Note: the PDK is modified. The flow below ran on ASAP7 with modified .lib files, in which the cells' delays, pin capacitances and power were randomly rescaled. The results are therefore not those of the original ASAP7. The other PDK files (.lef, .gds, wire RC) are unchanged.

File: config.mk
export PLATFORM = asap7
export DESIGN_NAME = alu_matrix_sequencer
export DESIGN_NICKNAME = d
export VERILOG_FILES = /design/src/rtl/alu_matrix_pkg.sv /design/src/rtl/alu_matrix_op_decode.sv /design/src/rtl/alu_matrix_sequencer.sv
export SDC_FILE = /design/constraint.sdc
export NUM_CORES = 1
export LEC_CHECK = 0
export BC_NLDM_LIB_FILES = /design/modified/asap7sc7p5t_AO_RVT_FF_nldm_211120.lib /design/modified/asap7sc7p5t_INVBUF_RVT_FF_nldm_220122.lib /design/modified/asap7sc7p5t_OA_RVT_FF_nldm_211120.lib /design/modified/asap7sc7p5t_SIMPLE_RVT_FF_nldm_211120.lib /design/modified/asap7sc7p5t_SEQ_RVT_FF_nldm_220123.lib
export BUFFER_PORTS_ARGS = -buffer_cell BUFx2_ASAP7_75t_R
export CORE_ASPECT_RATIO = 1.1
export CORE_MARGIN = 0.75
export CORE_UTILIZATION = 48
export CORNER = BC
export CTS_CLUSTER_DIAMETER = 25
export CTS_CLUSTER_SIZE = 14
export DETAILED_ROUTE_END_ITERATION = 10
export GPL_TIMING_DRIVEN = 0
export HOLD_SLACK_MARGIN = 15.0
export PLACE_DENSITY = 0.84
export SLEW_MARGIN = 20
export SYNTH_ARGS = -nofsm -noshare
export SYNTH_HDL_FRONTEND = slang
export SYNTH_SLANG_ARGS = --single-unit
File: constraint.sdc
# times in ps, capacitances in fF
create_clock -name clk -period 350 [get_ports clk]
set_clock_uncertainty 20 [all_clocks]
set_input_delay 0 -clock clk [delete_from_list [all_inputs] [get_ports clk]]
set_output_delay 0 -clock clk [all_outputs]
set_load 5 [all_outputs]
File: src/rtl/alu_matrix_pkg.sv
// Shared opcodes, ALU select codes and FSM states for the matrix ALU sequencer.
package alu_matrix_pkg;

  typedef enum logic [2:0] {
    OPC_TRANSPOSE = 3'd0,
    OPC_ADD       = 3'd1,
    OPC_SUB       = 3'd2,
    OPC_MUL       = 3'd3,
    OPC_SCALE     = 3'd4,
    OPC_DET       = 3'd5
  } op_e;

  localparam logic [5:0] E_BASE   = 6'd0;
  localparam logic [5:0] F_BASE   = 6'd9;
  localparam logic [5:0] G_BASE   = 6'd18;
  localparam logic [5:0] DET_RD   = 6'd27;
  localparam logic [5:0] OP_T     = 6'd28;
  localparam logic [5:0] OP_ADD   = 6'd29;
  localparam logic [5:0] OP_SUB   = 6'd30;
  localparam logic [5:0] OP_MUL   = 6'd31;
  localparam logic [5:0] OP_SCALE = 6'd32;
  localparam logic [5:0] OP_DET   = 6'd33;
  localparam logic [5:0] C_LD     = 6'd40;

  typedef enum logic [1:0] {
    ST_IDLE,
    ST_LOAD,
    ST_CALC,
    ST_READ
  } state_e;

endpackage

File: src/rtl/alu_matrix_op_decode.sv
// Combinational opcode decode: operand/result counts and compute select per op.
module alu_matrix_op_decode
  import alu_matrix_pkg::*;
(
  input  logic [2:0] op,
  output logic [4:0] load_cnt,
  output logic       has_scalar,
  output logic       has_f,
  output logic [5:0] calc_sel,
  output logic [4:0] res_cnt,
  output logic       is_det,
  output logic       illegal
);

  always_comb begin
    load_cnt   = 5'd9;
    has_scalar = 1'b0;
    has_f      = 1'b0;
    calc_sel   = OP_T;
    res_cnt    = 5'd9;
    is_det     = 1'b0;
    illegal    = 1'b0;
    case (op)
      OPC_TRANSPOSE: calc_sel = OP_T;
      OPC_ADD: begin
        load_cnt = 5'd18;
        has_f    = 1'b1;
        calc_sel = OP_ADD;
      end
      OPC_SUB: begin
        load_cnt = 5'd18;
        has_f    = 1'b1;
        calc_sel = OP_SUB;
      end
      OPC_MUL: begin
        load_cnt = 5'd18;
        has_f    = 1'b1;
        calc_sel = OP_MUL;
      end
      OPC_SCALE: begin
        load_cnt   = 5'd10;
        has_scalar = 1'b1;
        calc_sel   = OP_SCALE;
      end
      OPC_DET: begin
        calc_sel = OP_DET;
        res_cnt  = 5'd1;
        is_det   = 1'b1;
      end
      default: illegal = 1'b1;
    endcase
  end

endmodule

File: src/rtl/alu_matrix_sequencer.sv
// Drives the matrix ALU sel/eleIn port: loads operands, issues the compute code,
// then streams the result elements out over valid/ready.
module alu_matrix_sequencer
  import alu_matrix_pkg::*;
#(
  parameter int          DW       = 32,
  parameter logic [5:0]  IDLE_SEL = 6'd63
) (
  input  logic          clk,
  input  logic          reset,
  input  logic          cmd_valid,
  output logic          cmd_ready,
  input  logic [2:0]    cmd_op,
  input  logic          in_valid,
  output logic          in_ready,
  input  logic [DW-1:0] in_data,
  output logic          out_valid,
  input  logic          out_ready,
  output logic [DW-1:0] out_data,
  output logic          out_last,
  output logic          err,
  output logic [5:0]    sel,
  output logic [DW-1:0] eleIn,
  input  logic [DW-1:0] eleOut
);

  state_e        state_q, state_d;
  logic [2:0]    op_q, op_d;
  logic [4:0]    k_q, k_d;
  logic          rd_pend_q, rd_pend_d;
  logic [5:0]    sel_q, sel_d;
  logic [DW-1:0] ele_in_q, ele_in_d;
  logic          out_valid_q, out_valid_d;
  logic [DW-1:0] out_data_q, out_data_d;
  logic          out_last_q, out_last_d;
  logic          err_q, err_d;

  logic [2:0] dec_op;
  logic [4:0] load_cnt, res_cnt;
  logic       has_scalar, has_f, is_det, illegal;
  logic [5:0] calc_sel, k6, load_sel, read_sel, read_sel_next;

  // In IDLE the incoming opcode is decoded so illegal ones are caught before latching.
  assign dec_op = (state_q == ST_IDLE) ? cmd_op : op_q;

  alu_matrix_op_decode u_decode (
    .op         (dec_op),
    .load_cnt   (load_cnt),
    .has_scalar (has_scalar),
    .has_f      (has_f),
    .calc_sel   (calc_sel),
    .res_cnt    (res_cnt),
    .is_det     (is_det),
    .illegal    (illegal)
  );

  assign k6 = {1'b0, k_q};

  always_comb begin
    if (has_scalar)
      load_sel = (k_q == 5'd0) ? C_LD : E_BASE + k6 - 6'd1;
    else if (has_f && k_q >= 5'd9)
      load_sel = F_BASE + k6 - 6'd9;
    else
      load_sel = E_BASE + k6;
    read_sel      = is_det ? DET_RD : G_BASE + k6;
    read_sel_next = is_det ? DET_RD : G_BASE + k6 + 6'd1;
  end

  always_comb begin
    state_d     = state_q;
    op_d        = op_q;
    k_d         = k_q;
    rd_pend_d   = 1'b0;
    sel_d       = IDLE_SEL;
    ele_in_d    = '0;
    out_valid_d = out_valid_q;
    out_data_d  = out_data_q;
    out_last_d  = out_last_q;
    err_d       = 1'b0;
    case (state_q)
      ST_IDLE: begin
        if (cmd_valid) begin
          op_d = cmd_op;
          k_d  = 5'd0;
          if (illegal) err_d = 1'b1;
          else         state_d = ST_LOAD;
        end
      end
      ST_LOAD: begin
        if (in_valid) begin
          sel_d    = load_sel;
          ele_in_d = in_data;
          if (k_q == load_cnt - 5'd1) begin
            state_d = ST_CALC;
            k_d     = 5'd0;
          end else begin
            k_d = k_q + 5'd1;
          end
        end
      end
      ST_CALC: begin
        sel_d   = calc_sel;
        state_d = ST_READ;
        k_d     = 5'd0;
      end
      ST_READ: begin
        // Each element: issue read sel, capture a cycle later, then wait for the handshake.
        if (rd_pend_q) begin
          out_data_d  = eleOut;
          out_valid_d = 1'b1;
          out_last_d  = (k_q == res_cnt - 5'd1);
        end else if (out_valid_q) begin
          if (out_ready) begin
            out_valid_d = 1'b0;
            out_last_d  = 1'b0;
            if (out_last_q) begin
              state_d = ST_IDLE;
              k_d     = 5'd0;
            end else begin
              k_d       = k_q + 5'd1;
              sel_d     = read_sel_next;
              rd_pend_d = 1'b1;
            end
          end
        end else begin
          sel_d     = read_sel;
          rd_pend_d = 1'b1;
        end
      end
      default: state_d = ST_IDLE;
    endcase
  end

  always_ff @(posedge clk or posedge reset) begin
    if (reset) begin
      state_q     <= ST_IDLE;
      op_q        <= 3'd0;
      k_q         <= 5'd0;
      rd_pend_q   <= 1'b0;
      sel_q       <= IDLE_SEL;
      ele_in_q    <= '0;
      out_valid_q <= 1'b0;
      out_data_q  <= '0;
      out_last_q  <= 1'b0;
      err_q       <= 1'b0;
    end else begin
      state_q     <= state_d;
      op_q        <= op_d;
      k_q         <= k_d;
      rd_pend_q   <= rd_pend_d;
      sel_q       <= sel_d;
      ele_in_q    <= ele_in_d;
      out_valid_q <= out_valid_d;
      out_data_q  <= out_data_d;
      out_last_q  <= out_last_d;
      err_q       <= err_d;
    end
  end

  assign cmd_ready = (state_q == ST_IDLE);
  assign in_ready  = (state_q == ST_LOAD);
  assign out_valid = out_valid_q;
  assign out_data  = out_data_q;
  assign out_last  = out_last_q;
  assign err       = err_q;
  assign sel       = sel_q;
  assign eleIn     = ele_in_q;

endmodule

File: asap7_excerpts/config.mk
# Some lines of asap7/config.mk
# The design's config.mk overrides what is set with ?=.
export DONT_USE_CELLS          = *x1p*_ASAP7* *xp*_ASAP7*
export DONT_USE_CELLS          += SDF* ICG*
export MIN_ROUTING_LAYER       ?= M2
export MIN_CLK_ROUTING_LAYER   ?= M4
export MAX_ROUTING_LAYER       ?= M7
File: asap7_excerpts/tech.lef
# Some lines of asap7/lef/asap7_tech_1x_201209.lef
LAYER M2
  TYPE ROUTING ;
  DIRECTION HORIZONTAL ;
  WIDTH 0.018 ;
  PITCH 0.045 0.036 ;
END M2
LAYER M3
  TYPE ROUTING ;
  DIRECTION VERTICAL ;
  PITCH 0.036 ;
  WIDTH 0.018 ;
END M3
LAYER M4
  TYPE ROUTING ;
  DIRECTION HORIZONTAL ;
  PITCH 0.048 ;
  WIDTH 0.024 ;
END M4
LAYER M5
  TYPE ROUTING ;
  DIRECTION VERTICAL ;
  PITCH 0.048 ;
  WIDTH 0.024 ;
END M5
LAYER M6
  TYPE ROUTING ;
  DIRECTION HORIZONTAL ;
  PITCH 0.064 ;
  WIDTH 0.032 ;
END M6
LAYER M7
  TYPE ROUTING ;
  DIRECTION VERTICAL ;
  PITCH 0.064 ;
  WIDTH 0.032 ;
  TYPE ROUTING ;
  DIRECTION VERTICAL ;
END M7
# Some lines of asap7/lef/asap7sc7p5t_28_R_1x_220121a.lef
SITE asap7sc7p5t
  CLASS CORE ;
  SIZE 0.054 BY 0.270 ;
END asap7sc7p5t
File: asap7_excerpts/setRC.tcl
# Some lines of asap7/setRC.tcl
# kohm/um and fF/um, for estimates until the routed wires are extracted.
set_layer_rc -layer M2 -resistance 4.62311E-02 -capacitance 1.84542E-01
set_layer_rc -layer M3 -resistance 3.63251E-02 -capacitance 1.53955E-01
set_layer_rc -layer M4 -resistance 2.03083E-02 -capacitance 1.89434E-01
set_layer_rc -layer M5 -resistance 1.93005E-02 -capacitance 1.71593E-01
set_layer_rc -layer M6 -resistance 1.18619E-02 -capacitance 1.76146E-01
set_layer_rc -layer M7 -resistance 1.25311E-02 -capacitance 1.47030E-01
set_wire_rc -signal -resistance 3.23151E-02 -capacitance 1.73323E-01
set_wire_rc -clock -resistance 5.13971E-02 -capacitance 1.44549E-01
File: asap7_excerpts/modified/cells.lib
/* modified .lib (not the original values) */
/* Excerpt of the modified library that the flow read. Cells: for some kinds of gate, the type with
   the most total area after synthesis of the first run. It also covers part of the worst setup path
   after synthesis of the first run. Delay tables are given for some arcs of that path, cut to the
   rows and columns near its slews and loads. Of an arc's conditions, only those that set its delay
   on the path are kept. Further tables are examples, with their first few index points only. All
   files have the units and conditions of the first. Everything else is left out. */
/* /design/modified/asap7sc7p5t_AO_RVT_FF_nldm_211120.lib (modified) */
library (asap7sc7p5t_AO_RVT_FF_nldm_211120) {
  delay_model : table_lookup;
  capacitive_load_unit (1,ff);
  leakage_power_unit : "1pW";
  time_unit : "1ps";
  voltage_unit : "1V";
  nom_voltage : 0.77;
  lu_table_template (delay_template_7x7_x1) {
    variable_1 : input_net_transition;
    variable_2 : total_output_net_capacitance;
  }
  cell (AO21x1_ASAP7_75t_R) {
    area : 0.08748;
    leakage_power () {
      value : 73.8136;
    }
    pin (Y) {
      direction : output;
      function : "(A1 * A2) + (B)";
    }
    pin (A1) {
      direction : input;
      capacitance : 0.638608;
      rise_capacitance : 0.638608;
      fall_capacitance : 0.629945;
    }
    pin (A2) {
      direction : input;
      capacitance : 0.653198;
      rise_capacitance : 0.653198;
      fall_capacitance : 0.653021;
    }
    pin (B) {
      direction : input;
      capacitance : 0.653497;
      rise_capacitance : 0.645623;
      fall_capacitance : 0.653497;
    }
  }
  cell (AOI22x1_ASAP7_75t_R) {
    area : 0.1458;
    pin (Y) {
      direction : output;
      function : "(!A1 * !B1) + (!A1 * !B2) + (!A2 * !B1) + (!A2 * !B2)";
      timing () {
        related_pin : "A1";
        timing_sense : negative_unate;
        timing_type : combinational;
        when : "(A2 * !B1 * B2)";
        cell_rise (delay_template_7x7_x1) {
          index_1 ("10, 20, 40");
          index_2 ("1.44, 2.88, 5.76");
          values ( \
            "12.3534, 16.0783, 23.3847", \
            "15.4422, 19.155, 26.5343", \
            "20.0183, 24.8198, 33.1039" \
          );
        }
      }
    }
    pin (A1) {
      direction : input;
      capacitance : 1.23488;
      rise_capacitance : 1.23488;
      fall_capacitance : 1.21738;
    }
    pin (A2) {
      direction : input;
      capacitance : 1.37501;
      rise_capacitance : 1.37501;
      fall_capacitance : 1.37457;
    }
    pin (B1) {
      direction : input;
      capacitance : 1.13629;
      rise_capacitance : 1.13553;
      fall_capacitance : 1.13629;
    }
    pin (B2) {
      direction : input;
      capacitance : 1.28602;
      rise_capacitance : 1.27097;
      fall_capacitance : 1.28602;
    }
  }
}
/* /design/modified/asap7sc7p5t_INVBUF_RVT_FF_nldm_220122.lib (modified) */
library (asap7sc7p5t_INVBUF_RVT_FF_nldm_211120) {
  lu_table_template (delay_template_7x7_x1) {
    variable_1 : input_net_transition;
    variable_2 : total_output_net_capacitance;
  }
  cell (BUFx2_ASAP7_75t_R) {
    area : 0.0729;
    leakage_power () {
      value : 86.9786;
    }
    pin (Y) {
      direction : output;
      function : "A";
    }
    pin (A) {
      direction : input;
      capacitance : 0.455863;
      rise_capacitance : 0.455863;
      fall_capacitance : 0.455598;
    }
  }
  cell (BUFx3_ASAP7_75t_R) {
    area : 0.08748;
    pin (Y) {
      direction : output;
      function : "A";
      timing () {
        related_pin : "A";
        timing_sense : positive_unate;
        timing_type : combinational;
        cell_fall (delay_template_7x7_x1) {
          index_1 ("10, 20");
          index_2 ("5.76, 11.52");
          values ( \
            "21.5514, 27.2629", \
            "25.2232, 30.95" \
          );
        }
      }
    }
    pin (A) {
      direction : input;
      capacitance : 0.547875;
      rise_capacitance : 0.547759;
      fall_capacitance : 0.547875;
    }
  }
  cell (INVx1_ASAP7_75t_R) {
    area : 0.04374;
    leakage_power () {
      value : 38.8133;
    }
    pin (Y) {
      direction : output;
      function : "!A";
    }
    pin (A) {
      direction : input;
      capacitance : 0.622182;
      rise_capacitance : 0.622147;
      fall_capacitance : 0.622182;
    }
  }
  cell (INVx6_ASAP7_75t_R) {
    area : 0.11664;
    pin (Y) {
      direction : output;
      function : "!A";
      timing () {
        related_pin : "A";
        timing_sense : negative_unate;
        timing_type : combinational;
        cell_fall (delay_template_7x7_x1) {
          index_1 ("20, 40");
          index_2 ("5.76, 11.52, 23.04");
          values ( \
            "10.4649, 14.7245, 21.3255", \
            "13.1361, 18.8395, 27.5368" \
          );
        }
      }
    }
    pin (A) {
      direction : input;
      capacitance : 3.51854;
      rise_capacitance : 3.51854;
      fall_capacitance : 3.51647;
    }
  }
}
/* /design/modified/asap7sc7p5t_OA_RVT_FF_nldm_211120.lib (modified) */
library (asap7sc7p5t_OA_RVT_FF_nldm_211120) {
  lu_table_template (delay_template_7x7_x1) {
    variable_1 : input_net_transition;
    variable_2 : total_output_net_capacitance;
  }
  power_lut_template (power_template_7x7_x1) {
    variable_1 : input_transition_time;
    variable_2 : total_output_net_capacitance;
  }
  cell (OA211x2_ASAP7_75t_R) {
    area : 0.11664;
    pin (Y) {
      direction : output;
      function : "(A1 * B * C) + (A2 * B * C)";
      timing () {
        related_pin : "A1";
        timing_sense : positive_unate;
        timing_type : combinational;
        cell_fall (delay_template_7x7_x1) {
          index_1 ("5, 10, 20");
          index_2 ("1.44, 2.88");
          values ( \
            "25.2489, 28.3951", \
            "26.4217, 29.5831", \
            "28.8571, 31.9995" \
          );
        }
      }
    }
    pin (A1) {
      direction : input;
      capacitance : 0.443756;
      rise_capacitance : 0.440044;
      fall_capacitance : 0.443756;
    }
    pin (A2) {
      direction : input;
      capacitance : 0.467744;
      rise_capacitance : 0.467455;
      fall_capacitance : 0.467744;
    }
    pin (B) {
      direction : input;
      capacitance : 0.358354;
      rise_capacitance : 0.358354;
      fall_capacitance : 0.352839;
    }
    pin (C) {
      direction : input;
      capacitance : 0.366754;
      rise_capacitance : 0.366754;
      fall_capacitance : 0.360096;
    }
  }
  cell (OA21x2_ASAP7_75t_R) {
    area : 0.10206;
    leakage_power () {
      value : 112.473;
    }
    pin (Y) {
      direction : output;
      function : "(A1 * B) + (A2 * B)";
      internal_power () {
        related_pin : "B";
        when : "(!A1 * A2)";
        rise_power (power_template_7x7_x1) {
          index_1 ("5, 10, 20");
          index_2 ("1.44, 2.88");
          values ( \
            "0.218889, 0.229019", \
            "0.212941, 0.222399", \
            "0.208147, 0.214914" \
          );
        }
      }
    }
    pin (A1) {
      direction : input;
      capacitance : 0.507053;
      rise_capacitance : 0.500298;
      fall_capacitance : 0.507053;
    }
    pin (A2) {
      direction : input;
      capacitance : 0.531762;
      rise_capacitance : 0.531762;
      fall_capacitance : 0.531705;
    }
    pin (B) {
      direction : input;
      capacitance : 0.521783;
      rise_capacitance : 0.521783;
      fall_capacitance : 0.515987;
    }
  }
}
/* /design/modified/asap7sc7p5t_SIMPLE_RVT_FF_nldm_211120.lib (modified) */
library (asap7sc7p5t_SIMPLE_RVT_FF_nldm_250407) {
  lu_table_template (delay_template_7x7) {
    variable_1 : input_net_transition;
    variable_2 : total_output_net_capacitance;
  }
  power_lut_template (power_template_7x7) {
    variable_1 : input_transition_time;
    variable_2 : total_output_net_capacitance;
  }
  cell (AND2x2_ASAP7_75t_R) {
    area : 0.08748;
    pin (Y) {
      direction : output;
      function : "(A * B)";
      timing () {
        related_pin : "B";
        timing_sense : positive_unate;
        timing_type : combinational;
        cell_rise (delay_template_7x7) {
          index_1 ("10, 20, 40");
          index_2 ("1.44, 2.88");
          values ( \
            "21.4499, 24.8006", \
            "25.0232, 28.3721", \
            "29.748, 33.1646" \
          );
        }
      }
    }
    pin (A) {
      direction : input;
      capacitance : 0.412835;
      rise_capacitance : 0.412835;
      fall_capacitance : 0.404592;
    }
    pin (B) {
      direction : input;
      capacitance : 0.421218;
      rise_capacitance : 0.420581;
      fall_capacitance : 0.421218;
    }
  }
  cell (AND3x1_ASAP7_75t_R) {
    area : 0.08748;
    cell_leakage_power : 48.3617;
    leakage_power () {
      value : 48.3617;
    }
    pin (Y) {
      direction : output;
      function : "(A * B * C)";
      internal_power () {
        related_pin : "C";
        rise_power (power_template_7x7) {
          index_1 ("5, 10");
          index_2 ("0.72, 1.44");
          values ( \
            "0.228139, 0.234334", \
            "0.221412, 0.22754" \
          );
        }
      }
    }
    pin (A) {
      direction : input;
      capacitance : 0.476925;
      rise_capacitance : 0.476268;
      fall_capacitance : 0.476925;
    }
    pin (B) {
      direction : input;
      capacitance : 0.447086;
      rise_capacitance : 0.447086;
      fall_capacitance : 0.438931;
    }
    pin (C) {
      direction : input;
      capacitance : 0.471154;
      rise_capacitance : 0.471154;
      fall_capacitance : 0.462439;
    }
  }
  cell (NAND2x1_ASAP7_75t_R) {
    area : 0.08748;
    cell_leakage_power : 79.5949;
    leakage_power () {
      value : 79.5949;
    }
    pin (Y) {
      direction : output;
      function : "(!A) + (!B)";
    }
    pin (A) {
      direction : input;
      capacitance : 1.04661;
      rise_capacitance : 1.04661;
      fall_capacitance : 1.01395;
    }
    pin (B) {
      direction : input;
      capacitance : 1.04813;
      rise_capacitance : 1.04657;
      fall_capacitance : 1.04813;
    }
  }
  cell (NAND2x2_ASAP7_75t_R) {
    area : 0.1458;
    pin (Y) {
      direction : output;
      function : "(!A) + (!B)";
      timing () {
        related_pin : "B";
        timing_sense : negative_unate;
        timing_type : combinational;
        cell_rise (delay_template_7x7) {
          index_1 ("40, 80, 160");
          index_2 ("5.76, 11.52");
          values ( \
            "21.5714, 30.1782", \
            "29.0208, 40.3313", \
            "39.8674, 54.8303" \
          );
        }
      }
    }
    pin (A) {
      direction : input;
      capacitance : 2.03612;
      rise_capacitance : 2.03612;
      fall_capacitance : 1.9751;
    }
    pin (B) {
      direction : input;
      capacitance : 2.15511;
      rise_capacitance : 2.15141;
      fall_capacitance : 2.15511;
    }
  }
  cell (NOR2x1_ASAP7_75t_R) {
    area : 0.08748;
    cell_leakage_power : 55.5062;
    leakage_power () {
      value : 55.5062;
    }
    pin (Y) {
      direction : output;
      function : "(!A * !B)";
      timing () {
        related_pin : "A";
        timing_sense : negative_unate;
        timing_type : combinational;
        cell_rise (delay_template_7x7) {
          index_1 ("5, 10");
          index_2 ("0.72, 1.44");
          values ( \
            "7.68816, 9.82867", \
            "9.06912, 11.278" \
          );
        }
      }
    }
    pin (A) {
      direction : input;
      capacitance : 0.806186;
      rise_capacitance : 0.779035;
      fall_capacitance : 0.806186;
    }
    pin (B) {
      direction : input;
      capacitance : 0.817101;
      rise_capacitance : 0.817101;
      fall_capacitance : 0.81565;
    }
  }
  cell (OR2x2_ASAP7_75t_R) {
    area : 0.08748;
    cell_leakage_power : 118.547;
    leakage_power () {
      value : 118.547;
    }
    pin (Y) {
      direction : output;
      function : "(A) + (B)";
      timing () {
        related_pin : "A";
        timing_sense : positive_unate;
        timing_type : combinational;
        cell_rise (delay_template_7x7) {
          index_1 ("5, 10, 20");
          index_2 ("1.44, 2.88, 5.76");
          values ( \
            "20.4257, 23.7938, 29.7313", \
            "22.6575, 26.0168, 31.9654", \
            "26.8638, 30.2231, 36.1558" \
          );
        }
      }
    }
    pin (A) {
      direction : input;
      capacitance : 0.43633;
      rise_capacitance : 0.426748;
      fall_capacitance : 0.43633;
    }
    pin (B) {
      direction : input;
      capacitance : 0.434752;
      rise_capacitance : 0.434752;
      fall_capacitance : 0.434318;
    }
  }
  cell (TIEHIx1_ASAP7_75t_R) {
    area : 0.04374;
    cell_leakage_power : 0.683228;
    leakage_power () {
      value : 0.683228;
    }
    pin (H) {
      direction : output;
      function : "1";
    }
  }
  cell (XNOR2x2_ASAP7_75t_R) {
    area : 0.16038;
    cell_leakage_power : 131.21;
    leakage_power () {
      value : 131.21;
    }
    pin (Y) {
      direction : output;
      function : "(A * B) + (!A * !B)";
      timing () {
        related_pin : "A";
        timing_sense : non_unate;
        timing_type : combinational;
        cell_rise (delay_template_7x7) {
          index_1 ("5, 10, 20");
          index_2 ("1.44, 2.88");
          values ( \
            "33.5912, 37.2644", \
            "35.4629, 39.1449", \
            "38.7389, 42.4161" \
          );
        }
      }
    }
    pin (A) {
      direction : input;
      capacitance : 1.14717;
      rise_capacitance : 1.14038;
      fall_capacitance : 1.14717;
    }
    pin (B) {
      direction : input;
      capacitance : 1.0752;
      rise_capacitance : 1.0752;
      fall_capacitance : 0.97331;
    }
  }
}
/* /design/modified/asap7sc7p5t_SEQ_RVT_FF_nldm_220123.lib (modified) */
library (asap7sc7p5t_SEQ_RVT_FF_nldm_220123) {
  lu_table_template (delay_template_7x7) {
    variable_1 : input_net_transition;
    variable_2 : total_output_net_capacitance;
  }
  power_lut_template (passive_power_template_7x1) {
    variable_1 : input_transition_time;
  }
  cell (DFFASRHQNx1_ASAP7_75t_R) {
    area : 0.37908;
    leakage_power () {
      value : 158.257;
    }
    pin (QN) {
      direction : output;
      function : "IQN";
      timing () {
        related_pin : "CLK";
        timing_sense : non_unate;
        timing_type : rising_edge;
        cell_fall (delay_template_7x7) {
          index_1 ("5, 10");
          index_2 ("2.88, 5.76");
          values ( \
            "68.7322, 82.8932", \
            "70.9929, 85.1496" \
          );
        }
      }
    }
    pin (CLK) {
      direction : input;
      capacitance : 0.553467;
      rise_capacitance : 0.553467;
      fall_capacitance : 0.553254;
      internal_power () {
        when : "(!D * !RESETN * !SETN * !QN)";
        rise_power (passive_power_template_7x1) {
          index_1 ("5, 10, 20");
          values ( \
            "0.30105, 0.296694, 0.292475" \
          );
        }
      }
    }
    pin (D) {
      direction : input;
      capacitance : 0.685772;
      rise_capacitance : 0.685772;
      fall_capacitance : 0.682562;
    }
    pin (RESETN) {
      direction : input;
      capacitance : 0.8832;
      rise_capacitance : 0.8832;
      fall_capacitance : 0.880333;
    }
    pin (SETN) {
      direction : input;
      capacitance : 1.28091;
      rise_capacitance : 1.27832;
      fall_capacitance : 1.28091;
    }
    ff (IQN,IQNN) {
      clear : "!SETN";
      clocked_on : "CLK";
      next_state : "!D";
      preset : "!RESETN";
    }
  }
}
The following results are with the modified .lib, not the original.
After elaboration in Yosys (flattened, before gate mapping) --
Index checks and enable logic that the tools add are counted.
Storage, ports and cells: register bits after elaboration 84, input port bits 72, output and inout port bits 75, word-level logic and storage cells 101
Operators by class: $add $sub $neg 8, order comparisons 1, equality and inequality tests 18, multiplexer cells 51, reductions and logical operators 13
Operator list (count):
- 2-to-1 mux 32 bit | 2
- 2-to-1 mux 6 bit | 10
- 2-to-1 mux 5 bit | 7
- case mux 6 bit (5 select lines) | 1
- case mux 5 bit (4 select lines) | 1
- case mux 6 bit (3 select lines) | 1
- 2-to-1 mux 1 bit | 17
- 2-to-1 mux 2 bit | 8
- != test 2 bit (second input constant) | 7
- equality test 5 bit | 2
- case mux 5 bit (2 select lines) | 1
- subtractor 5 x 1 -> 5 bit (second input constant) | 2
- case mux 2 bit (4 select lines) | 1
- AND reduction 8 bit | 1
- adder 4 x 5 -> 6 bit (first input constant) | 1
- adder 5 x 5 -> 6 bit (first input constant) | 1
- adder 6 x 1 -> 6 bit (second input constant) | 1
- equality test 3 x 2 -> 1 bit (second input constant) | 2
- equality test 3 bit (second input constant) | 2
- OR reduction 6 bit | 1
- subtractor 5 x 1 -> 6 bit (second input constant) | 1
- subtractor 6 x 4 -> 6 bit (second input constant) | 1
- adder 5 x 1 -> 5 bit (second input constant) | 1
- greater-or-equal comparator 5 x 4 -> 1 bit (second input constant) | 1
- other kinds (15) | 18

Longest topological paths before layout --
Gate-level depths: netlist of the first run.
depth in word-level cells 10, depth in mapped cells 8, depth with buffers taken out 7

Modules after synthesis --
Synthesis of the first run repeated with hierarchy kept, for this count alone.
Unflattened totals: cell total of the unflattened synthesis 482, area, all modules 66.222 µm²
By module, submodules not included:
- alu_matrix_sequencer | times used 1, cells each 454, area an instance 63.656 µm², sequential area each 31.843 µm²
- alu_matrix_op_decode | times used 1, cells each 28, area an instance 2.566 µm², sequential area each 0.000 µm²

Worst setup path before layout of the first run --
Ideal clock, no wire load.
kind reg2reg, from register state_q[1], to register k_q[0], library setup time 22.0 ps, arrival time 256.8 ps, required time 308.0 ps, setup slack 51.2 ps, stages on the path, launching flop included 9, path buffers 1, clock period less this slack 298.8 ps, path through DFFASRHQNx1 > NAND2x2 > INVx6 > AND3x1 > OA211x2 > BUFx3 > AOI22x1 > AND2x2 > AO221x1
On the way: cells in the longest elaborated chain, start to end 10, elaborated cells between the ends (all ways) 22, classes of those cells add/sub (1); eq/ne (13); mux (5); reduce/logical (3)
RTL lines:
- start, declared | RTL line alu_matrix_sequencer.sv:27 | state_e state_q, state_d;
- start signal, assigned | RTL line alu_matrix_sequencer.sv:148 | state_q <= state_d;
- logical NOT 2 bit (*)
- net cmd_ready | RTL line alu_matrix_sequencer.sv:12 | output logic cmd_ready,
- 2-to-1 mux 3 bit | RTL line alu_matrix_sequencer.sv:44 | assign dec_op = (state_q == ST_IDLE) ? cmd_op : op_q;
- equality test 3 x 1 -> 1 bit or equality test 3 x 2 -> 1 bit (tied branches) | RTL line alu_matrix_op_decode.sv:23 | case (op)
- OR reduction 3 bit (no line)
- case mux 5 bit (2 select lines) | RTL line alu_matrix_op_decode.sv:23
- subtractor 5 x 1 -> 5 bit | RTL line alu_matrix_sequencer.sv:94 | if (k_q == load_cnt - 5'd1) begin
- equality test 5 bit | RTL line alu_matrix_sequencer.sv:94
- 2-to-1 mux 5 bit | RTL line alu_matrix_sequencer.sv:94
- 2-to-1 mux 5 bit | RTL line alu_matrix_sequencer.sv:91 | if (in_valid) begin
- case mux 5 bit (4 select lines) | RTL line alu_matrix_sequencer.sv:81 | case (state_q)
- end signal, assigned | RTL line alu_matrix_sequencer.sv:150 | k_q <= k_d;
- end, declared | RTL line alu_matrix_sequencer.sv:29 | logic [4:0] k_q, k_d;
Mark *: on every way through the listed nets, which the timed path passes. The rest lies on a longest branch. The select of a mux whose other input is x is not followed. A chain may end at the register's enable or synchronous reset.

Worst setup path after layout of the first run --
from register state_q[0], to output port in_ready
On the way: cells in the longest elaborated chain, start to end 1
RTL lines:
- equality test 2 x 1 -> 1 bit | RTL line alu_matrix_sequencer.sv:162 | assign in_ready = (state_q == ST_LOAD);
- end, declared | RTL line alu_matrix_sequencer.sv:15 | output logic in_ready,
Every way passes these cells.

Use of the excerpt's cells after synthesis of the first run --
Instances and area:
- DFFASRHQNx1 | count 84, total area 31.843 µm²
- OA21x2 | count 43, total area 4.389 µm²
- AND3x1 | count 50, total area 4.374 µm²
- INVx1 | count 95, total area 4.155 µm²
- OR2x2 | count 35, total area 3.062 µm²
- AO21x1 | count 19, total area 1.662 µm²
- NAND2x1 | count 19, total area 1.662 µm²
- BUFx2 | count 21, total area 1.531 µm²
- AND2x2 | count 8, total area 0.700 µm²
- XNOR2x2 | count 3, total area 0.481 µm²
- OA211x2 | count 3, total area 0.350 µm²
- AOI22x1 | count 2, total area 0.292 µm²
- NOR2x1 | count 3, total area 0.262 µm²
- NAND2x2 | count 1, total area 0.146 µm²
- INVx6 | count 1, total area 0.117 µm²
- BUFx3 | count 1, total area 0.087 µm²
- TIEHIx1 | count 1, total area 0.044 µm²
- other types (21) | count 57, total area 6.721 µm²
- total | count 446, total area 61.878 µm²

Slew, load and delay along the worst setup path after synthesis of the first run --
Ideal clock, no wire load.
Launch: kind reg2reg, clock arrival at the launching flip-flop 0.0 ps
Arcs:
- DFFASRHQNx1 | timing arc CLK to QN, transitions rise to fall, input slew 0.0 ps, fanout 3, load 4.26 fF, arc delay 73.2 ps
- NAND2x2 | timing arc B to Y, transitions fall to rise, input slew 49.0 ps, fanout 9, load 9.05 fF, arc delay 28.5 ps
- INVx6 | timing arc A to Y, transitions rise to fall, input slew 36.4 ps, fanout 10, load 10.92 fF, arc delay 17.5 ps
- AND3x1 | timing arc C to Y, transitions fall to fall, input slew 22.0 ps, fanout 2, load 1.37 fF, arc delay 24.4 ps
- OA211x2 | timing arc A1 to Y, transitions fall to fall, input slew 12.7 ps, fanout 2, load 1.01 fF, arc delay 26.1 ps
- BUFx3 | timing arc A to Y, transitions fall to fall, input slew 11.5 ps, fanout 10, load 8.67 fF, arc delay 25.0 ps
- AOI22x1 | timing arc A1 to Y, transitions fall to rise, input slew 20.8 ps, fanout 2, load 1.61 fF, arc delay 16.1 ps
- AND2x2 | timing arc B to Y, transitions rise to rise, input slew 19.9 ps, fanout 3, load 2.11 fF, arc delay 26.6 ps
- AO221x1 | timing arc B1 to Y, transitions rise to rise, input slew 14.3 ps, fanout 1, load 0.69 fF, arc delay 19.4 ps
End of the path: arrival time 256.8 ps, required time 308.0 ps, setup slack 51.2 ps

The following results are with the modified .lib, not the original.
==> reports/qor.yml, run 1 <==
final_layout:
  syn_to_final_growth_pct: 72.1
  drive_gt1_frac: 0.612
  multi_input_area_um2: 23.7
  design_area_um2: 107
  layout.area.seq_um2: 31.8
  fillers: 332
  nNetsFinal: 1105
  antenna_cells: 0
die:
  dieWidth_um: 12.3
  die_y_um: 13.4
  dieArea_um2: 165
  start_util: 0.493
  rows: 43
  coreArea_um2: 125
  ios: 147
sta:
  worst_slack_ps: -13.0
  min_period_ps: 363
  drv_slew: 0
  setup_violations: 1
  hold_viol_final: 12
  relSlewSlack: 0.665
  worst_slew_pin_slew_ps: 107
  fin_crit_sh: 1.04
  hold_slack_ps: -27.5
  fmax_mhz: 2760
logic_synthesis:
  yosysWarnings: 1
  synth_seq_cells: 84
  syn-cell-area_um2: 61.9
  synth_flop_cell: "DFFASRHQNx1"
  synth_cells: 446
  synth-async-reset-ratio: 1.00
  synth_cell_types: 38
  syn_area_per_cell_um2: 0.139
  ys_seq_area_frac: 0.515
route:
  drtIter0Drc: 171
  post_drt_wl_per_cell_um: 2.32
  first_pass_iters: 4
  ant_nets: 0
  routed_wl_um: 2610
  route.detailed.drc: 0
  routed_via_density: 6.71
  vias: 7537
critical_path:
  rr_startpoint: "state_q[0]$_DFFE_PP0P_"
  critPathRequiredTime_ps: 330
  crit_fanout: 10
  worstReg2RegEnd: "eleIn[6]$_DFF_PP0_"
  rr_worst_depth: 7
  cp.arrival_ps: 343
  end_kind: "output port"
  path_class: "reg2out"
  r2r_slack_ps: 13
  critPathLaunchType: "flop"
clocking:
  path_clk_slew_ps: 26
  clk_latency_ps: 58
  clockBufferDepth: 2
  root_buffer: "BUFx4"
  clkSinkCount: 84
  cts_htree_levels: 3
  cts_buffers: 9
  tritoncts: "done"
hold_path:
  hold_path_startpoint: "in_data[24]"
  hold-path-endpoint: "eleIn[24]$_DFF_PP0_"
  min_path_type: "in2reg"
  min_path_cells: 5
global_routing:
  use_m2: 0.235
  first_global_vias: 5526
  gr-total-overflow: 0
  grt_usage: 0.118
  grt_util_m4: 0.0266
  use_m3: 0.268
  grt_max_degree: 36
  top_usage_layer: "M3"
  grt_pass1_wl_um: 2520
power_and_ir_drop:
  powerDensity_nw_per_um2: 18100
  p_leak_nw: 55.3
  peakVddDrop_mv: 10.1
job:
  drv_cap: 0
run_status:
  outcome: "finished with violations"
  violations: "hold timing, setup timing"
placed_design:
  gp_congestion: 0.586
  place.port_buffers: 145
  dpl.hpwl_um: 1000
  post-place-ws_ps: 42.0
  dpl_cell_area_um2: 79.3
## through the flow
step / util / power [mW] / setup TNS [ps] / hold slack, ps / cells
6_report: 0.849 / 1.93 / -13.0 / -27.5 / 1124
5_1_grt: 0.849 / 1.96 / -12.5 / -27.4 / 1124
4_1_cts: 0.739 / 1.73 / 0 / -51.2 / 934
3_5_place_dp: 0.632 / 1.46 / 0 / -11.3 / 762
3_3_place_gp: 0.627 / 1.45 / 0 / -7.04 / 760
2_1_floorplan: - / 1.29 / 0 / -22.2 / 529
## layout by cell type (no fill, tap or decap), types with 2 or more instances in the layout
cell type	count
AND3x1	50
OA21x2	43
BUFx5	3
AND4x1	5
NAND2x1	19
INVx1	93
NOR2x1	3
XNOR2x2	3
BUFx3	2
OAI21x1	5
OR2x2	35
DFFASRHQNx1	84
AOI22x1	2
AO21x1	19
AND2x2	8
OR4x1	7
BUFx16f	2
BUFx6f	2
INVx3	2
OR3x1	15
AOI21x1	6
BUFx2	511
OA211x2	3
AO221x1	3
TIEHIx1	84
BUFx4	9
## final cells by class
cell class,count,share of cell area
plain buffers,25,0.0190
well taps,86,0.0235
repair buffers,493,0.342
tie cells,84,0.0345
clock buffers,13,0.0141
inverters,96,0.0405
clock inverters,3,0.00465
flip-flops and latches,84,0.299
multi-input cells,240,0.222
## synthesized netlist by cell type, types with 2 or more instances
| cell | count | area share |
|---|---|---|
| OR3x1 | 15 | 0.021 |
| OAI21x1 | 5 | 0.0094 |
| NOR2x1 | 3 | 0.0042 |
| OR2x2 | 35 | 0.049 |
| AO221x1 | 3 | 0.0071 |
| BUFx2 | 21 | 0.025 |
| INVx1 | 95 | 0.067 |
| OA21x2 | 43 | 0.071 |
| XNOR2x2 | 3 | 0.0078 |
| AOI22x1 | 2 | 0.0047 |
| AND3x1 | 50 | 0.071 |
| AOI21x1 | 6 | 0.011 |
| AO21x1 | 19 | 0.027 |
| AND4x1 | 5 | 0.0082 |
| AND2x2 | 8 | 0.011 |
| DFFASRHQNx1 | 84 | 0.51 |
| BUFx6f | 2 | 0.0047 |
| OA211x2 | 3 | 0.0057 |
| OR4x1 | 7 | 0.012 |
| NAND2x1 | 19 | 0.027 |
## cell families (layout without fill, tap and decap cells)
logic type,Yosys count,after routing,share of synthesized area
simple gates,149,149,0.220
flops,84,84,0.515
compound gates,87,87,0.153
other cells,1,84,0.000707
xor+xnor,4,4,0.0106
buf+inv,121,630,0.102
## timing repair
action	CTS	global route
setup buffers	0	1
hold buffers	156	189
gates resized for setup	1	0
hold endpoints to repair	168	83
endpoints found under the setup margin	1	1
## worst max-delay path, cell delays in order (launching register included)
cell and delay (ps):
DFFASRHQNx1 86, INVx2 30, NAND2x1 37, INVx1 29
BUFx2 37, BUFx2 33, BUFx2 29
## power breakdown
| group | internal (mW) | switching, mW | total (mW) | leakage [nW] |
|---|---|---|---|---|
| logic | 0.481 | 0.712 | 1.19 | 46.0 |
| clock network | 0.0791 | 0.141 | 0.221 | 1.47 |
| registers | 0.450 | 0.0649 | 0.515 | 7.76 |
| total | 1.01 | 0.919 | 1.93 | 55.3 |
## routing by layer
metal | wire, um | share of wire
M2 | 612 | 0.23
M3 | 1370 | 0.53
M4 | 398 | 0.15
M5 | 213 | 0.082
M6 | 4 | 0.0015
M7 | 7 | 0.0027
## flip-flops by register name (all words and copies together) (netlist names)
register,cells
eleIn,32
err,1
k_q,5
op_q,3
out_data,32
out_last,1
out_valid,1
rd_pend_q,1
sel,6
state_q,2
## how the worst max path moves through the flow
stage | startpoint | endpoint | slack [ps] | cells past startpoint
finish | state_q[0]$_DFFE_PP0P_ | in_ready | -13 | 6
CTS | state_q[1]$_DFFE_PP0P_ | in_ready | 1 | 6
floorplan | state_q[1]$_DFFE_PP0P_ | k_q[0]$_DFFE_PP0P_ | 51 | 8
detailed placement | state_q[1]$_DFFE_PP0P_ | state_q[0]$_DFFE_PP0P_ | 42 | 7
global placement | rd_pend_q$_DFF_PP0_ | k_q[4]$_DFFE_PP0P_ | 42 | 6
global route | state_q[0]$_DFFE_PP0P_ | in_ready | -13 | 6
(Power assumes the default switching activity.)
==> inputs of run 2 (changes only) <==
ABC_AREA = 1   (was default)
PLACE_DENSITY = 0.83   (was 0.84)
The following results are with the modified .lib, not the original.
==> run 2 against run 1 <==
Compared with the run above: the flow finishes with violations (hold timing); sequential share of layout area down 0.72 points; die area up 2.6%; worst setup slack better by 29 ps; first-iteration DRC count down 5.8%; global-route usage up 0.39 points; highest routed layer unchanged; critical path type unchanged.
==> reports/qor.yml, run 2 <==
hold_path:
  hold_path_startpoint: "in_data[19]"
  hold-path-endpoint: "eleIn[19]$_DFF_PP0_"
  min_path_type: "in2reg"
  min_path_cells: 5
power_and_ir_drop:
  p_leak_nw: 53.1
  comb_power_share: 0.631
  p_int_mw: 0.921
  p_clk_frac: 0.110
  powerDensity_nw_per_um2: 18100
  peakVddDrop_mv: 10.5
  power.switching_mw: 1.05
  switching_share: 0.533
  power_frac_seq: 0.258
logic_synthesis:
  synth_commonest_cells: "INVx1 (95), DFFASRHQNx1 (84), NOR2x1 (62), AO21x1 (50), AND3x1 (38)"
  ys_top_cells_by_area: "DFFASRHQNx1 (50%), NOR2x1 (8.5%), AO21x1 (6.9%)"
  syn_area_per_cell_um2: 0.139
  ys_seq_area_frac: 0.500
  synth_seq_cells: 84
  yosysWarnings: 1
  syn-cell-area_um2: 63.7
  synth_cell_types: 31
  synth_top_area_frac: 0.500
  synth_area_leader_cell: "DFFASRHQNx1"
  synthMostInstantiatedCell: "INVx1"
  synth-async-reset-ratio: 1.00
  synth_flop_cell: "DFFASRHQNx1"
  synth_cells: 460
sta:
  drv_slew: 0
  fmax_mhz: 2990
  worst_slew_pin_slew_ps: 159
  relSlewSlack: 0.504
  tns_ps: 0
  rsz0062_at_grt: "false"
  hold_slack_ps: -30.5
  worst_slack_ps: 16.0
  min_period_ps: 334
  setup_violations: 0
  hold_viol_final: 35
  fin_crit_sh: 0.954
die:
  dieWidth_um: 12.5
  coreArea_um2: 130
  die_y_um: 13.6
  ios: 147
  dieArea_um2: 170
  start_util: 0.489
  rows: 44
clocking:
  cts_buffers: 9
  clk_latency_ps: 59
  post_cts_resized: 0
  tritoncts: "done"
  cts_setup_buffers: 0
  path_clk_slew_ps: 30
  root_buffer: "BUFx4"
  cts_hold_buf: 162
  cts_htree_levels: 3
  clockBufferDepth: 2
  clkSinkCount: 84
run_status:
  outcome: "finished with violations"
  violations: "hold timing"
placed_design:
  dpl.hpwl_um: 1060
  post-place-ws_ps: 53.1
  place.port_buffers: 145
  dp_cells: 778
  dpl_cell_area_um2: 81.2
  gp_congestion: 0.564
critical_path:
  critPathRequiredTime_ps: 330
  cp.arrival_ps: 314
  r2r_slack_ps: 25
  path_class: "reg2out"
  worstReg2RegEnd: "state_q[0]$_DFFE_PP0P_"
  critPathLaunchType: "flop"
  crit_fanout: 10
  rr_worst_depth: 13
  end_kind: "output port"
  rr_startpoint: "state_q[1]$_DFFE_PP0P_"
final_layout:
  layoutNonFillerInstCount: 1150
  mostFrequentLayoutCell: "BUFx2"
  design_area_um2: 109
  syn_to_final_growth_pct: 71.3
  multi_input_area_um2: 25.2
  nNetsFinal: 1129
  drive_gt1_frac: 0.544
  layout.area.seq_um2: 31.8
  fillers: 300
  antenna_cells: 0
  final_cell_mix: "BUFx2 (519), INVx1 (94), DFFASRHQNx1 (84), TIEHIx1 (84), NOR2x1 (62)"
route:
  drtIter0Drc: 161
  route.detailed.drc: 0
  ant_nets: 0
  first_pass_iters: 4
  routed_wl_um: 2740
  post_drt_wl_per_cell_um: 2.38
  routed_via_density: 6.64
  vias: 7641
global_routing:
  grt_usage: 0.122
  gr-total-overflow: 0
  grt_max_degree: 35
  first_global_vias: 5604
  grt_pass1_wl_um: 2620
job:
  drv_cap: 0
## run 2: changes by cell type after synthesis, moves of 5 or more
cell	previous run	this run
OR3x1	15	1
NOR2x1	3	62
AO21x1	19	50
OA21x2	43	6
OR2x2	35	0
NOR2x2	1	7
OAI21x1	5	15
NAND2x1	19	29
NAND3x1	1	8
OR4x1	7	0
AND4x1	5	0
AND3x1	50	38
## run 2: cells by family (layout without fill, tap and decap cells)
family,count (synthesis),in the layout,share of synthesized area
xor gates and xnor gates,6,6,0.0156
buffers and inverters,123,642,0.105
DFF,84,84,0.500
and+or+nand+nor,156,156,0.234
AOI/OAI and AO/OA,90,90,0.145
other,1,84,0.000686
## run 2: worst max-delay path, stage by stage (launching register included)
cell and delay [ps]:
DFFASRHQNx1 82, BUFx12f 30, INVx1 16, NOR2x1 22, BUFx2 35, BUFx2 36
BUFx2 31
## run 2: stage by stage
stage / util / total power, mW
after floorplan: - / 1.32
after CTS: 0.729 / 1.79
final: 0.838 / 1.97
after global placement: 0.618 / 1.49
after detailed placement: 0.623 / 1.51
after global routing: 0.838 / 2.01
## run 2: layout make-up
class,instances,area share
clock inverter,7,0.0102
multi-input combinational,252,0.231
buffer,24,0.0200
sequential,84,0.292
tie,84,0.0337
inverter,99,0.0413
tap,88,0.0235
timing repair buffer,503,0.341
clock buffer,9,0.00842
## run 2: worst max-delay path by stage
| stage | from | end | slack [ps] |
|---|---|---|---|
| finish | state_q[1]$_DFFE_PP0P_ | in_ready | 16 |
| global placement | state_q[1]$_DFFE_PP0P_ | k_q[4]$_DFFE_PP0P_ | 57 |
| CTS | state_q[1]$_DFFE_PP0P_ | in_ready | 28 |
| detailed placement | state_q[1]$_DFFE_PP0P_ | state_q[0]$_DFFE_PP0P_ | 53 |
| floorplan | state_q[1]$_DFFE_PP0P_ | k_q[4]$_DFFE_PP0P_ | 69 |
| global route | state_q[1]$_DFFE_PP0P_ | in_ready | 9 |
## run 2: power by group through the flow
| stage | clock [mW] | combinational, mW | sequential, mW |
|---|---|---|---|
| 6_report | 0.218 | 1.25 | 0.510 |
| 5_1_grt | 0.224 | 1.27 | 0.513 |
| 4_1_cts | 0.206 | 1.09 | 0.496 |
| 3_5_place_dp | 0 | 1.00 | 0.505 |
| 3_3_place_gp | 0 | 0.986 | 0.503 |
| 2_1_floorplan | 0 | 0.824 | 0.498 |
## run 2: routing by layer
layer  up-vias  wire, um  track usage  part of all wire
M3        1137      1400        0.276              0.51
M7           -         5            0            0.0018
M4         241       459       0.0275              0.17
M6           2         2            0           0.00073
M5           6       223       0.0481             0.081
M2        3740       646        0.238              0.24
M1        2515         -            -                 -
==> inputs of run 3 (changes only) <==
BUFFER_PORTS_ARGS = -buffer_cell BUFx4_ASAP7_75t_R   (was -buffer_cell BUFx2_ASAP7_75t_R)
The following results are with the modified .lib, not the original.
==> run 3 against run 2 <==
Compared with the run above: the flow still finishes with violations (hold timing); cell area rose by 3.4%; combinational power rose by 4%; register-to-register slack got worse by 5 ps; power rose by 2.6%; clock power fell by 2%; first-iteration DRC count fell by 12%; via count fell by 0.58%; fmax fell by 1.2%; utilization rose by 2.8 points; final cell count fell by 0.17%; critical path depth did not move; clock-buffer cell count rose by 1; critical endpoint unchanged; largest cell class unchanged.
==> reports/qor.yml, run 3 (synthesized netlist as in run 2, its figures left out) <==
run_status:
  outcome: "finished with violations"
  violations: "hold timing"
placed_design:
  place.port_buffers: 145
  gp_congestion: 0.571
  dp_cells: 778
  dpl.hpwl_um: 1060
sta:
  drv_slew: 0
  fin_crit_sh: 0.966
  fmax_mhz: 2960
  min_period_ps: 338
  hold_slack_ps: -23.2
  worst_slew_pin_slew_ps: 106
  setup_violations: 0
  hold_viol_final: 25
  tns_ps: 0
  rsz0062_at_grt: "false"
  relSlewSlack: 0.669
clocking:
  clk_latency_ps: 59
  cts_htree_levels: 3
  root_buffer: "BUFx4"
  cts_hold_buf: 162
  cts_setup_buffers: 0
  clockBufferDepth: 2
  cts_buffers: 9
  path_clk_slew_ps: 28
  post_cts_resized: 0
  clkSinkCount: 84
  tritoncts: "done"
die:
  dieArea_um2: 170
  rows: 44
  dieWidth_um: 12.5
  coreArea_um2: 130
  start_util: 0.489
  die_y_um: 13.6
  ios: 147
critical_path:
  cp.buffers_inverters: 5
  r2r_slack_ps: 20
  critPathLaunchType: "flop"
  cp.arrival_ps: 318
  crit_path_cell_trace: "BUFx12f -> INVx1 -> NOR2x1 -> BUFx2 -> BUFx2 -> BUFx4"
  worstReg2RegEnd: "state_q[0]$_DFFE_PP0P_"
  cpPeakStageDelay_ps: 83
  end_kind: "output port"
  path_class: "reg2out"
  rr_worst_depth: 13
  critPathRequiredTime_ps: 330
  rr_startpoint: "state_q[1]$_DFFE_PP0P_"
  critical-path-slowest-cell: "DFFASRHQNx1"
  cp_common_cell: "BUFx2"
  crit_fanout: 10
  critPathTopFamily: "buffers and inverters"
route:
  routed_wl_um: 2800
  routed_via_density: 6.62
  vias: 7597
  post_drt_wl_per_cell_um: 2.44
  drtIter0Drc: 142
  route.detailed.drc: 0
  ant_nets: 0
  first_pass_iters: 4
power_and_ir_drop:
  p_clk_frac: 0.106
  power.switching_mw: 1.05
  totalPowerFinal_mw: 2.02
  power_frac_seq: 0.254
  switching_share: 0.517
  p_int_mw: 0.977
  comb_power_share: 0.641
  p_leak_nw: 57.4
  peakVddDrop_mv: 9.52
  powerDensity_nw_per_um2: 17900
job:
  drv_cap: 0
global_routing:
  grt_max_degree: 37
  use_m2: 0.246
  grt_pass1_wl_um: 2810
  gr-total-overflow: 0
  top_usage_layer: "M3"
  use_m3: 0.319
  grt_util_m4: 0.0318
  grt_usage: 0.133
  first_global_vias: 5712
hold_path:
  hold_path_startpoint: "in_data[15]"
  min_path_type: "in2reg"
  hold-path-endpoint: "eleIn[15]$_DFF_PP0_"
  min_path_cells: 5
final_layout:
  layoutNonFillerInstCount: 1148
  antenna_cells: 0
  final_cell_mix: "BUFx2 (372), BUFx4 (154), INVx1 (94)"
  final_util: 0.866
  mostFrequentLayoutCell: "BUFx2"
  drive_gt1_frac: 0.543
  nNetsFinal: 1127
  syn_to_final_growth_pct: 77.0
[run 3: cell types whose count changed in the layout (fill, tap and decap cells not counted)]
cell          previous run  this run
BUFx2                  519       372
INVx3                    4         3
CKINVDCx5p33             2         0
INVx5                    3         1
BUFx4                    9       154
BUFx5                    0         1
INVx6                    1         2
INVx4                    1         4
[run 3: worst max-delay path by stage]
| stage | start | slack, ps | depth (start not counted) | to |
|---|---|---|---|---|
| 5_1_grt | state_q[1]$_DFFE_PP0P_ | 4 | 6 | in_ready |
| 6_report | state_q[1]$_DFFE_PP0P_ | 12 | 6 | in_ready |
| 3_5_place_dp | state_q[1]$_DFFE_PP0P_ | 52 | 12 | k_q[4]$_DFFE_PP0P_ |
| 2_1_floorplan | state_q[1]$_DFFE_PP0P_ | 69 | 12 | k_q[4]$_DFFE_PP0P_ |
| 3_3_place_gp | state_q[1]$_DFFE_PP0P_ | 57 | 12 | k_q[4]$_DFFE_PP0P_ |
| 4_1_cts | state_q[1]$_DFFE_PP0P_ | 23 | 6 | in_ready |
[run 3: per-stage QoR]
step | area [um^2] | worst slack [ps]
2_1_floorplan | 67.4 | 68.6
3_3_place_gp | 84.7 | 56.9
3_5_place_dp | 85.4 | 52.3
4_1_cts | 98.8 | 22.8
5_1_grt | 113 | 3.86
6_report | 113 | 11.9
[run 3: worst min-delay path, stage by stage]
cell,delay (ps)
BUFx2,12
BUFx4,20
BUFx2,15
AND3x1,15
BUFx2,15
[run 3: per-layer routing]
| layer | wire length [um] | up-vias |
|---|---|---|
| M4 | 466 | 197 |
| M7 | 0 | - |
| M5 | 184 | 2 |
| M3 | 1470 | 1071 |
| M1 | - | 2511 |
| M2 | 677 | 3816 |
| M6 | 0 | 0 |
[run 3: power by group through the flow]
stage	Combinational, mW	Clock, mW	Sequential (mW)
after floorplan	0.824	0	0.498
after global placement	1.04	0	0.503
after detailed placement	1.06	0	0.504
after CTS	1.15	0.201	0.495
after global routing	1.32	0.219	0.516
final	1.30	0.214	0.513
[run 3: cell type report]
type,instances,area (um^2)
buffer,24,2.19
clock buffer,10,1.04
clock inverter,6,0.569
fill,291,17.4
inverter,99,4.51
multi-input combinational,252,25.2
sequential,84,31.8
tap,88,2.57
tie,84,3.67
timing repair buffer,501,41.2
